<file path="src/rtl/vc_drop_unit.sv">
// Purpose: discards the next N response beats owed to squashed requests, passing survivors unchanged.
// Latency: zero-cycle combinational pass-through; the drop count updates on the rising clock edge.
// Backpressure: passes out_rdy to in_rdy while forwarding; always ready while discarding.
module vc_drop_unit #(
  parameter int p_msg_nbits = 32,
  parameter int p_max_drops = 4   // legal range 1..15
) (
  input  logic                   clk,
  input  logic                   reset,
  input  logic                   drop,
  input  logic [p_msg_nbits-1:0] in_msg,
  input  logic                   in_val,
  output logic                   in_rdy,
  output logic [p_msg_nbits-1:0] out_msg,
  output logic                   out_val,
  input  logic                   out_rdy,
  output logic                   drop_pending,
  output logic                   overflow
);

  localparam int CW = $clog2(p_max_drops + 1);
  localparam logic [CW-1:0] CNT_MAX = CW'(p_max_drops);
  localparam logic [CW-1:0] CNT_ONE = CW'(1);

  // Number of responses still owed a discard. The PASS/DROP state is
  // derived from this count (DROP whenever it is non-zero), so no separate
  // state register exists that could disagree with it.
  logic [CW-1:0] cnt;
  logic          overflow_q;

  logic in_drop_state;  // DROP state: at least one registered drop owed
  logic discarding;     // this cycle's beat, if any, is thrown away
  logic discard;        // a beat is actually consumed and discarded

  // A same-cycle drop pulse already claims the beat arriving with it, so
  // discarding is active in DROP or whenever drop is high. Reset forces the
  // plain PASS behaviour on the outputs regardless of drop.
  always_comb begin
    in_drop_state = (cnt != '0);
    discarding    = !reset && (in_drop_state || drop);
    discard       = discarding && in_val;
  end

  // Output steering: only the valid and ready handshake is gated, the
  // message bus is a straight wire.
  always_comb begin
    out_msg      = in_msg;
    out_val      = in_val && !discarding;
    in_rdy       = discarding ? 1'b1 : out_rdy;
    drop_pending = in_drop_state || drop;
    overflow     = overflow_q;
  end

  // Drop counter: next = cnt + drop - discard, saturating at the maximum
  // (which raises the sticky overflow flag) and never wrapping below zero.
  always_ff @(posedge clk or posedge reset) begin
    if (reset) begin
      cnt        <= '0;
      overflow_q <= 1'b0;
    end else begin
      if (drop && !discard) begin
        if (cnt == CNT_MAX) begin
          overflow_q <= 1'b1;
        end else begin
          cnt <= cnt + CNT_ONE;
        end
      end else if (!drop && discard && in_drop_state) begin
        cnt <= cnt - CNT_ONE;
      end
    end
  end

endmodule

</file>
<file path="config.mk">
export PLATFORM = asap7
export DESIGN_NAME = vc_drop_unit
export DESIGN_NICKNAME = d
export VERILOG_FILES = /design/src/rtl/vc_drop_unit.sv
export SDC_FILE = /design/constraint.sdc
export NUM_CORES = 1
export LEC_CHECK = 0
export BUFFER_PORTS_ARGS = -buffer_cell BUFx2_ASAP7_75t_R
export CAP_MARGIN = 15
export CORE_MARGIN = 2
export CORE_UTILIZATION = 34
export CORNER = BC
export DETAILED_ROUTE_END_ITERATION = 16
export PLACE_DENSITY = 0.82
export SLEW_MARGIN = 20
export SYNTH_ARGS = -nofsm -noshare
export SYNTH_HDL_FRONTEND = slang
export SYNTH_SLANG_ARGS = --single-unit
</file>
<file path="constraint.sdc">
# times in ps, capacitances in fF
create_clock -name clk -period 300 [get_ports clk]
set_input_delay 75 -clock clk [delete_from_list [all_inputs] [get_ports clk]]
set_output_delay 75 -clock clk [all_outputs]
set_load 2 [all_outputs]
</file>
==> results of run 1 <==
[worst paths after layout]
check	endpoint	slack, ps	cells after the start
worst max-delay path	in_rdy	66	4
worst min-delay path	overflow$_DFFE_PP0P_	37	1
worst max register to register	cnt[1]$_DFFE_PP0P_	168	4
worst min register to register	overflow$_DFFE_PP0P_	37	1
max in group asynchronous	cnt[1]$_DFFE_PP0P_	234	2
min in group asynchronous	overflow$_DFFE_PP0P_	54	2
[metal layers]
layer | vias up | routed length [um]
M4 | 63 | 29
M6 | 0 | 0
M1 | 132 | -
M7 | - | 0
M2 | 167 | 36
M3 | 17 | 28
M5 | 8 | 23
[cells by family after synthesis]
kind of cell	Yosys count
AND/OR/NAND/NOR	9
flip-flops	4
AO/OA/AOI/OAI	10
other	1
buffers and inverters	39
XOR/XNOR	1
[power groups by stage]
stage | logic (uW) | clock network [uW] | registers, uW
2_1_floorplan | 57.8 | 0 | 35.1
3_3_place_gp | 42.6 | 0 | 41.4
3_5_place_dp | 42.9 | 0 | 41.7
4_1_cts | 43.0 | 20.6 | 41.3
5_1_grt | 44.9 | 22.3 | 42.3
6_report | 42.6 | 20.6 | 41.2
[placed cells by master (no fill, tap or decap), types with 2 or more instances in the layout]
master / n
OR3x1: 2
AO21x1: 4
TIEHIx1: 4
BUFx2: 11
INVx1: 5
DFFASRHQNx1: 4
OA211x2: 2
NAND2x1: 2
[worst register-to-register path, stage delays in order (launching register included)]
cell	delay (ps)
DFFASRHQNx1	51
INVx1	12
OA211x2	31
NOR3x1	11
AO21x1	13
[registers in the layout, summed over array words and instances (netlist names)]
signal,cells
overflow,1
cnt,3
[final cells by class]
class	instances	area, um^2
flip-flops and latches	4	1.52
clock buffers	3	0.219
inverters	6	0.306
tie cells	4	0.175
multi-input cells	20	2.17
fillers	91	11.4
well taps	30	0.875
repair buffers	8	0.583
[per-stage QoR]
| step | instance area (um^2) | util [%] | worst slack, ps |
|---|---|---|---|
| 2_1_floorplan | 6.62 | - | 101 |
| 3_3_place_gp | 5.63 | 32.6 | 76.5 |
| 3_5_place_dp | 5.63 | 32.6 | 75.3 |
| 4_1_cts | 5.85 | 33.8 | 65.5 |
| 5_1_grt | 5.85 | 33.8 | 60.0 |
| 6_report | 5.85 | 33.8 | 66.1 |
==> flow_metrics.py, run 1 <==
metrics = {
    "yosys": {
        "synth_top_area_cell": "BUFx2",
        "ys_ff_latch": 4,
        "synth-compound-area-share_pct": 16.4,
        "syn_area_um2": 6.49,
        "async_reset_ff_share_pct": 100,
        "syn_area_per_cell_um2": 0.101,
        "synth_cell_type_count": 20,
        "netlist_instances": 64,
        "synth_ff_type": "DFFASRHQNx1",
        "synth_seq_area_share_pct": 23.4,
        "synth-xor-area-share_pct": 2.47,
        "yosys.area_share.simple_pct": 14.6,
        "synth_adder_area_share_pct": 0,
        "synth_comb_area_leader": "buffers and inverters",
        "synth_warnings": 1,
        "synth_top_area_share_pct": 36.0,
        "synth_common_cells": "BUFx2 (32), INVx1 (5), AO21x1 (4), DFFASRHQNx1 (4)",
        "synth.most_common_cell": "BUFx2",
        "synth_area_leaders": "BUFx2 (36%), DFFASRHQNx1 (23%), AO21x1 (5.4%), OA211x2 (3.6%), INVx1 (3.4%)",
    },
    "timing": {
        "finalHoldViolations": 0,
        "grt_setup_unrepaired": "false",
        "tightest_slew_ps": 53.8,
        "fin_skew_ps": 0.676,
        "maxSlewViolCount": 0,
        "fmax_mhz": 4280,
        "final.min_clock_period_ps": 234,
        "max-slew-margin-rel_pct": 83.2,
        "whs_ps": 37.5,
        "fin_crit_sh_pct": 78.0,
        "fin_setup_tns_ps": 0,
        "finalSetupViolCount": 0,
    },
    "clocking": {
        "cts_num_sinks": 4,
        "cts_tree": "done",
        "clkTransAtPathRegs_ps": 7,
        "clk_root_buffer_cell": "BUFx2",
        "numCtsBuffers": 3,
        "htree_num_levels": 1,
        "cts_hold_buf": 0,
        "cts.repair.resized": 0,
        "clockBufferDepth": 2,
        "insertion_delay_ps": 25,
        "cts_setup_buffers": 0,
    },
    "power_and_ir_drop": {
        "switchingPower_uw": 40.4,
        "leakagePower_uw": 0.00275,
        "power_frac_seq_pct": 39.5,
        "pwr-share-comb_pct": 40.8,
        "clockPowerShare_pct": 19.7,
        "switching_share_pct": 38.7,
        "pwr_density_cell_mw_per_mm2": 17800,
        "peakVddDrop_mv": 3.24,
        "intPower_uw": 63.9,
        "power_uw": 104,
    },
    "route": {
        "via_count": 387,
        "drc": 0,
        "totalWireLength_um": 119,
        "antenna_left": 0,
        "drt_iter0_markers": 3,
        "via_per_inst": 5.16,
        "dr.pass1.iters": 2,
        "drt-wirelength-per-cell_um": 1.59,
    },
    "global_route": {
        "grt_pass1_wl_um": 182,
        "use_m2_pct": 3.77,
        "grt-ovfl-total": 0,
        "grt_usage_pct": 2.19,
        "grt_pass1_vias": 342,
        "grt.m4_usage_pct": 2.56,
        "grt_max_degree": 9,
        "busiest_layer": "M2",
        "use_m3_pct": 2.12,
    },
    "floorplanning": {
        "fp.coreArea_um2": 17.3,
        "die_y_um": 8.37,
        "io_pins": 73,
        "die_area_um2": 70.0,
        "num_rows": 15,
        "die_x_um": 8.37,
        "start_util_pct": 37.6,
    },
    "job": {
        "maxCapViolations": 0,
    },
    "layout": {
        "antenna_cells": 0,
        "stdcell_count": 75,
        "area_delta_synth_final_pct": -9.89,
        "layout.nets": 84,
        "drive_gt1_share_pct": 40.0,
    },
    "critical_path": {
        "cp_slowest_cell": "DFFASRHQNx1",
        "cp-start-kind": "flip-flop",
        "worstReg2RegStart": "cnt[0]$_DFFE_PP0P_",
        "arrival_ps": 159,
        "crit_fanout": 6,
        "slowest_delay_ps": 60,
        "crit_chain": "NAND2x1 > OR3x1 > AO21x1 > BUFx2",
        "crit_path_start": "cnt[1]$_DFFE_PP0P_",
        "crit_family": "flip-flops",
        "worstPathRequired_ps": 225,
        "path_buf_inv": 1,
        "path_class": "flip-flop to output port",
        "endpoint_kind": "output port",
    },
    "run_status": {
        "outcome": "finished clean",
    },
    "min_path": {
        "hold_class": "flip-flop to flip-flop",
        "hp-start": "overflow$_DFFE_PP0P_",
    },
    "placement": {
        "io_buffers": 8,
        "routabilityCongestion": 0.509,
        "dp_hpwl_um": 104,
        "place_inst": 72,
    },
}
No activity file was read; power rests on OpenSTA's default activity.
==> run 2, diff against run 1 <==
--- a/config.mk
+++ b/config.mk
@@ -5,13 +5,14 @@
 export SDC_FILE = /design/constraint.sdc
 export NUM_CORES = 1
 export LEC_CHECK = 0
+export ABC_AREA = 1
 export BUFFER_PORTS_ARGS = -buffer_cell BUFx2_ASAP7_75t_R
 export CAP_MARGIN = 15
 export CORE_MARGIN = 2
-export CORE_UTILIZATION = 34
+export CORE_UTILIZATION = 32
 export CORNER = BC
 export DETAILED_ROUTE_END_ITERATION = 16
-export PLACE_DENSITY = 0.82
+export PLACE_DENSITY = 0.75
 export SLEW_MARGIN = 20
 export SYNTH_ARGS = -nofsm -noshare
 export SYNTH_HDL_FRONTEND = slang
==> constraint.sdc (replaced) <==
# times in ps, capacitances in fF
create_clock -name clk -period 210 [get_ports clk]
set_input_delay 52.5 -clock clk [delete_from_list [all_inputs] [get_ports clk]]
set_output_delay 52.5 -clock clk [all_outputs]
set_load 2 [all_outputs]
==> flow_metrics.py, run 2 <==
metrics = {
    "run_status": {
        "outcome": "finished clean",
    },
    "layout": {
        "largest_register": "cnt",
        "final_cell_mix": "NAND2x1 (12), BUFx2 (11), NOR2x1 (7)",
        "area_delta_synth_final_pct": 0.370,
        "antenna_cells": 0,
        "layout.nets": 106,
        "stdcell_count": 101,
        "final_common_cell": "NAND2x1",
        "finish.utilization_pct": 35.6,
        "largest_reg_flops": 3,
        "drive_gt1_share_pct": 37.3,
    },
    "global_route": {
        "grt_pass1_vias": 448,
        "grt_pass1_wl_um": 205,
        "grt_usage_pct": 2.11,
        "grt_max_degree": 8,
        "grt-ovfl-total": 0,
    },
    "job": {
        "maxCapViolations": 0,
    },
    "timing": {
        "fin_skew_ps": 0.773,
        "finalSetupViolCount": 0,
        "whs_ps": 33.7,
        "grt_setup_unrepaired": "false",
        "fin_setup_tns_ps": 0,
        "final.min_clock_period_ps": 204,
        "finalHoldViolations": 0,
        "maxSlewViolCount": 0,
        "fmax_mhz": 4910,
        "max-slew-margin-rel_pct": 87.0,
        "fin_crit_sh_pct": 97.0,
        "tightest_slew_ps": 41.5,
    },
    "route": {
        "wl_m2_um": 33,
        "drc": 0,
        "via_count": 486,
        "dr_wl_m4_um": 24,
        "via_per_inst": 4.81,
        "totalWireLength_um": 133,
        "drt-wirelength-per-cell_um": 1.32,
        "dr_wl_m3_um": 57,
        "antenna_left": 0,
        "dr.pass1.iters": 2,
        "drt_iter0_markers": 6,
    },
    "critical_path": {
        "endpoint_kind": "output port",
        "arrival_ps": 151,
        "crit_fanout": 4,
        "worstPathRequired_ps": 158,
        "cp-start-kind": "flip-flop",
        "slowest_delay_ps": 54,
        "crit_chain": "NAND2x2 > INVx4 > NAND2x1 > AO21x1 > BUFx2",
        "path_class": "flip-flop to output port",
        "cp_slowest_cell": "DFFASRHQNx1",
    },
    "floorplanning": {
        "die_y_um": 9.00,
        "fp.coreArea_um2": 22.6,
        "num_rows": 17,
        "die_area_um2": 81.0,
        "io_pins": 73,
        "start_util_pct": 35.5,
        "die_x_um": 9.00,
    },
    "clocking": {
        "htree_num_levels": 1,
        "clockBufferDepth": 2,
        "clkTransAtPathRegs_ps": 7,
        "cts_num_sinks": 4,
        "clk_root_buffer_cell": "BUFx2",
        "cts.repair.resized": 0,
        "numCtsBuffers": 3,
        "insertion_delay_ps": 25,
        "cts_tree": "done",
    },
    "power_and_ir_drop": {
        "leakagePower_uw": 0.00413,
        "peakVddDrop_mv": 9.67,
        "pwr_density_cell_mw_per_mm2": 33300,
    },
    "placement": {
        "io_buffers": 8,
        "routabilityCongestion": 0.465,
        "place_inst": 94,
        "dp_hpwl_um": 116,
    },
    "yosys": {
        "netlist_instances": 80,
        "synth.most_common_cell": "BUFx2",
        "synth_top_area_share_pct": 29.1,
        "synth_area_leaders": "BUFx2 (29%), DFFASRHQNx1 (19%), NAND2x1 (13%), NOR2x1 (7.7%), OAI21x1 (5.8%)",
        "synth_warnings": 1,
        "syn_area_um2": 8.00,
        "synth_common_cells": "BUFx2 (32), NAND2x1 (12), NOR2x1 (7)",
        "synth_seq_area_share_pct": 18.9,
        "synth_top_area_cell": "BUFx2",
        "synth_ff_type": "DFFASRHQNx1",
        "async_reset_ff_share_pct": 100,
        "synth_cell_type_count": 17,
        "ys_ff_latch": 4,
        "syn_area_per_cell_um2": 0.100,
    },
    "min_path": {
        "hold_class": "input port to asynchronous set/reset pin",
    },
}
-- run 2: cell types whose count changed in the layout (fill, tap and decap cells not counted), moves of 3 or more --
cell	delta
NOR2x1	+7
BUFx3	+5
OAI21x1	+3
NAND2x1	+10
-- run 2: what timing repair did --
action,CTS,global route
setup buffers,0,4
endpoints found under the setup margin,0,2
hold buffers,0,0
-- run 2: kinds of logic after synthesis --
logic type | Yosys count | synth area share [%]
simple gates | 23 | 28.2
buf+inv | 41 | 35.7
other cells | 1 | 0.546
compound gates | 9 | 12.4
flops | 4 | 18.9
xor+xnor | 2 | 4.19
-- run 2: per-stage QoR --
step / cell area, um^2 / worst slack, ps / total power [uW]
global placement: 7.46 / 30.1 / 212
finish: 8.03 / 6.38 / 268
detailed placement: 7.46 / 28.8 / 215
CTS: 7.68 / 0.997 / 245
global route: 8.03 / 0.414 / 279
floorplan: 8.14 / 36.6 / 209
-- run 2: worst paths after layout --
path	startpoint	slack (ps)	end	cells after the start
worst max-delay path	cnt[0]$_DFFE_PP0P_	6	in_rdy	5
worst min-delay path	reset	34	cnt[0]$_DFFE_PP0P_	2
worst max register to register	cnt[0]$_DFFE_PP0P_	27	cnt[1]$_DFFE_PP0P_	9
worst min register to register	overflow$_DFFE_PP0P_	46	overflow$_DFFE_PP0P_	2
max in group asynchronous	reset	164	cnt[2]$_DFFE_PP0P_	2
min in group clk	overflow$_DFFE_PP0P_	46	overflow$_DFFE_PP0P_	2
-- run 2: final cells by class --
type	count	area, um^2
Clock buffer	3	0.219
Fill cell	127	14.5
Inverter	9	0.525
Multi-Input combinational cell	34	3.59
Sequential cell	4	1.52
Tap cell	34	0.991
Tie cell	4	0.175
Timing Repair Buffer	13	1.02
-- run 2: worst max-delay path: cells and delay by family (launching register included) --
kind / cells / cell delay [ps]
DFF: 1 / 54
and+or+nand+nor: 2 / 34
buffers and inverters: 2 / 23
AOI/OAI and AO/OA: 1 / 14
-- run 2: where the power goes --
part | total, uW | switching [uW] | internal, uW
combinational | 174 | 94.0 | 79.9
sequential | 64.3 | 16.2 | 48.2
clock | 29.6 | 10.8 | 18.8
-- run 2: metal layers --
metal	GRT usage (%)	vias to the layer above	part of all wire, %
M1	-	176	-
M2	2.82	220	25
M3	3.64	41	43
M4	2.57	41	18
M5	1.40	8	13
M6	0.388	0	0.75
M7	0	-	0
==> run 3, diff against run 2 <==
--- a/config.mk
+++ b/config.mk
@@ -9,10 +9,10 @@
 export BUFFER_PORTS_ARGS = -buffer_cell BUFx2_ASAP7_75t_R
 export CAP_MARGIN = 15
 export CORE_MARGIN = 2
-export CORE_UTILIZATION = 32
+export CORE_UTILIZATION = 38
 export CORNER = BC
 export DETAILED_ROUTE_END_ITERATION = 16
-export PLACE_DENSITY = 0.75
+export PLACE_DENSITY = 0.83
 export SLEW_MARGIN = 20
 export SYNTH_ARGS = -nofsm -noshare
 export SYNTH_HDL_FRONTEND = slang
==> constraint.sdc (replaced) <==
# times in ps, capacitances in fF
create_clock -name clk -period 240 [get_ports clk]
set_input_delay 60 -clock clk [delete_from_list [all_inputs] [get_ports clk]]
set_output_delay 60 -clock clk [all_outputs]
set_load 2 [all_outputs]
==> flow_metrics.py, run 3 (synthesized netlist as in run 2, its figures left out) <==
metrics = {
    "global_route": {
        "grt_usage_pct": 2.51,
        "grt_max_degree": 8,
        "grt_pass1_wl_um": 226,
        "grt-ovfl-total": 0,
        "grt_pass1_vias": 442,
    },
    "critical_path": {
        "crit_family": "flip-flops",
        "reg2regPathDepth": 7,
        "worstReg2RegEnd": "cnt[1]$_DFFE_PP0P_",
        "slowest_delay_ps": 58,
        "crit_fanout": 4,
        "endpoint_kind": "output port",
        "worstReg2RegStart": "cnt[0]$_DFFE_PP0P_",
        "cp-start-kind": "flip-flop",
        "worstPathRequired_ps": 180,
        "path_buf_inv": 2,
        "arrival_ps": 159,
        "r2r_slack_ps": 75,
        "cp_slowest_cell": "DFFASRHQNx1",
        "crit_chain": "INVx2 > NOR2x1 > NAND2x1 > AO21x1 > BUFx2",
        "path_class": "flip-flop to output port",
    },
    "clocking": {
        "cts_num_sinks": 4,
        "insertion_delay_ps": 25,
        "clockBufferDepth": 2,
        "clkTransAtPathRegs_ps": 7,
        "cts_hold_buf": 0,
        "cts.repair.resized": 0,
        "numCtsBuffers": 3,
        "htree_num_levels": 1,
        "cts_setup_buffers": 0,
        "cts_tree": "done",
        "clk_root_buffer_cell": "BUFx2",
    },
    "placement": {
        "dp_hpwl_um": 134,
        "place_inst": 91,
        "io_buffers": 8,
        "routabilityCongestion": 0.465,
    },
    "layout": {
        "final_cell_mix": "NAND2x1 (12), BUFx2 (11), NOR2x1 (7)",
        "largest_reg_flops": 3,
        "layout.nets": 101,
        "drive_gt1_share_pct": 32.3,
        "antenna_cells": 0,
        "final_common_cell": "NAND2x1",
        "fillCellCount": 100,
        "stdcell_count": 94,
        "largest_register": "cnt",
        "area_delta_synth_final_pct": -5.82,
    },
    "floorplanning": {
        "num_rows": 16,
        "die_y_um": 8.59,
        "io_pins": 73,
        "start_util_pct": 40.8,
        "die_area_um2": 73.8,
        "die_x_um": 8.59,
        "fp.coreArea_um2": 19.6,
    },
    "job": {
        "maxCapViolations": 0,
    },
    "timing": {
        "maxSlewViolCount": 0,
        "fin_setup_tns_ps": 0,
        "finalHoldViolations": 0,
        "fin_skew_ps": 0.834,
        "fin_crit_sh_pct": 91.2,
        "tightest_slew_ps": 48.4,
        "finalSetupViolCount": 0,
        "final.min_clock_period_ps": 219,
        "fmax_mhz": 4570,
        "grt_setup_unrepaired": "false",
        "max-slew-margin-rel_pct": 84.9,
    },
    "route": {
        "dr.pass1.iters": 1,
        "drt_iter0_markers": 0,
        "antenna_left": 0,
        "via_count": 482,
        "drc": 0,
        "via_per_inst": 5.13,
        "drt-wirelength-per-cell_um": 1.56,
        "totalWireLength_um": 147,
    },
    "power_and_ir_drop": {
        "peakVddDrop_mv": 7.76,
        "pwr_density_cell_mw_per_mm2": 27600,
        "leakagePower_uw": 0.00371,
    },
    "min_path": {
        "hold_class": "input port to asynchronous set/reset pin",
    },
    "run_status": {
        "outcome": "finished clean",
    },
}
==> run 3: cell types whose count changed in the layout (fill, tap and decap cells not counted) <==
cell   previous run  this run
BUFx3             5         0
==> run 3: worst reg2reg max path: cells and delay by family, from the launching register on <==
kind | cells | stage delay [ps]
simple gates | 4 | 59
flops | 1 | 55
compound gates | 2 | 27
buf+inv | 1 | 10
==> run 3: through the flow <==
step / hold WS [ps] / util [%] / total power (uW) / setup slack [ps] / instance area (um^2)
6_report: 41.3 / 38.5 / 208 / 21.1 / 7.54
5_1_grt: 41.3 / 38.5 / 217 / 15.2 / 7.54
4_1_cts: 40.5 / 38.5 / 210 / 20.4 / 7.54
3_5_place_dp: 47.9 / 37.4 / 184 / 44.7 / 7.32
3_3_place_gp: 46.0 / 37.4 / 182 / 45.5 / 7.32
2_1_floorplan: 46.0 / - / 183 / 59.1 / 8.14
==> run 3: layout make-up <==
cell class | count | area [um^2] | area share (%)
clock buffer | 3 | 0.219 | 2.90
tie | 4 | 0.175 | 2.32
multi-input combinational | 34 | 3.59 | 47.6
sequential | 4 | 1.52 | 20.1
inverter | 9 | 0.525 | 6.96
tap | 32 | 0.933 | 12.4
timing repair buffer | 8 | 0.583 | 7.74
==> run 3: worst max path at each step <==
| stage | start | endpoint | slack [ps] | cells after the start |
|---|---|---|---|---|
| 3_3_place_gp | drop | in_rdy | 45 | 5 |
| 5_1_grt | cnt[2]$_DFFE_PP0P_ | in_rdy | 15 | 5 |
| 4_1_cts | cnt[2]$_DFFE_PP0P_ | in_rdy | 20 | 5 |
| 2_1_floorplan | cnt[2]$_DFFE_PP0P_ | in_rdy | 59 | 4 |
| 6_report | cnt[2]$_DFFE_PP0P_ | in_rdy | 21 | 5 |
| 3_5_place_dp | drop | in_rdy | 45 | 5 |
==> run 3: report_power, final <==
part | internal, uW | total (uW) | switching (uW)
registers | 42.2 | 60.5 | 18.3
clock network | 16.4 | 25.7 | 9.29
logic | 49.3 | 122 | 72.6
total | 108 | 208 | 100
==> run 3: metal layers <==
metal	wire [um]	vias to the layer above	GRT usage, %
M7	0	-	0
M6	1	0	0.413
M5	31	12	3.50
M4	30	67	2.65
M3	48	34	3.41
M2	35	202	3.17
M1	-	167	-
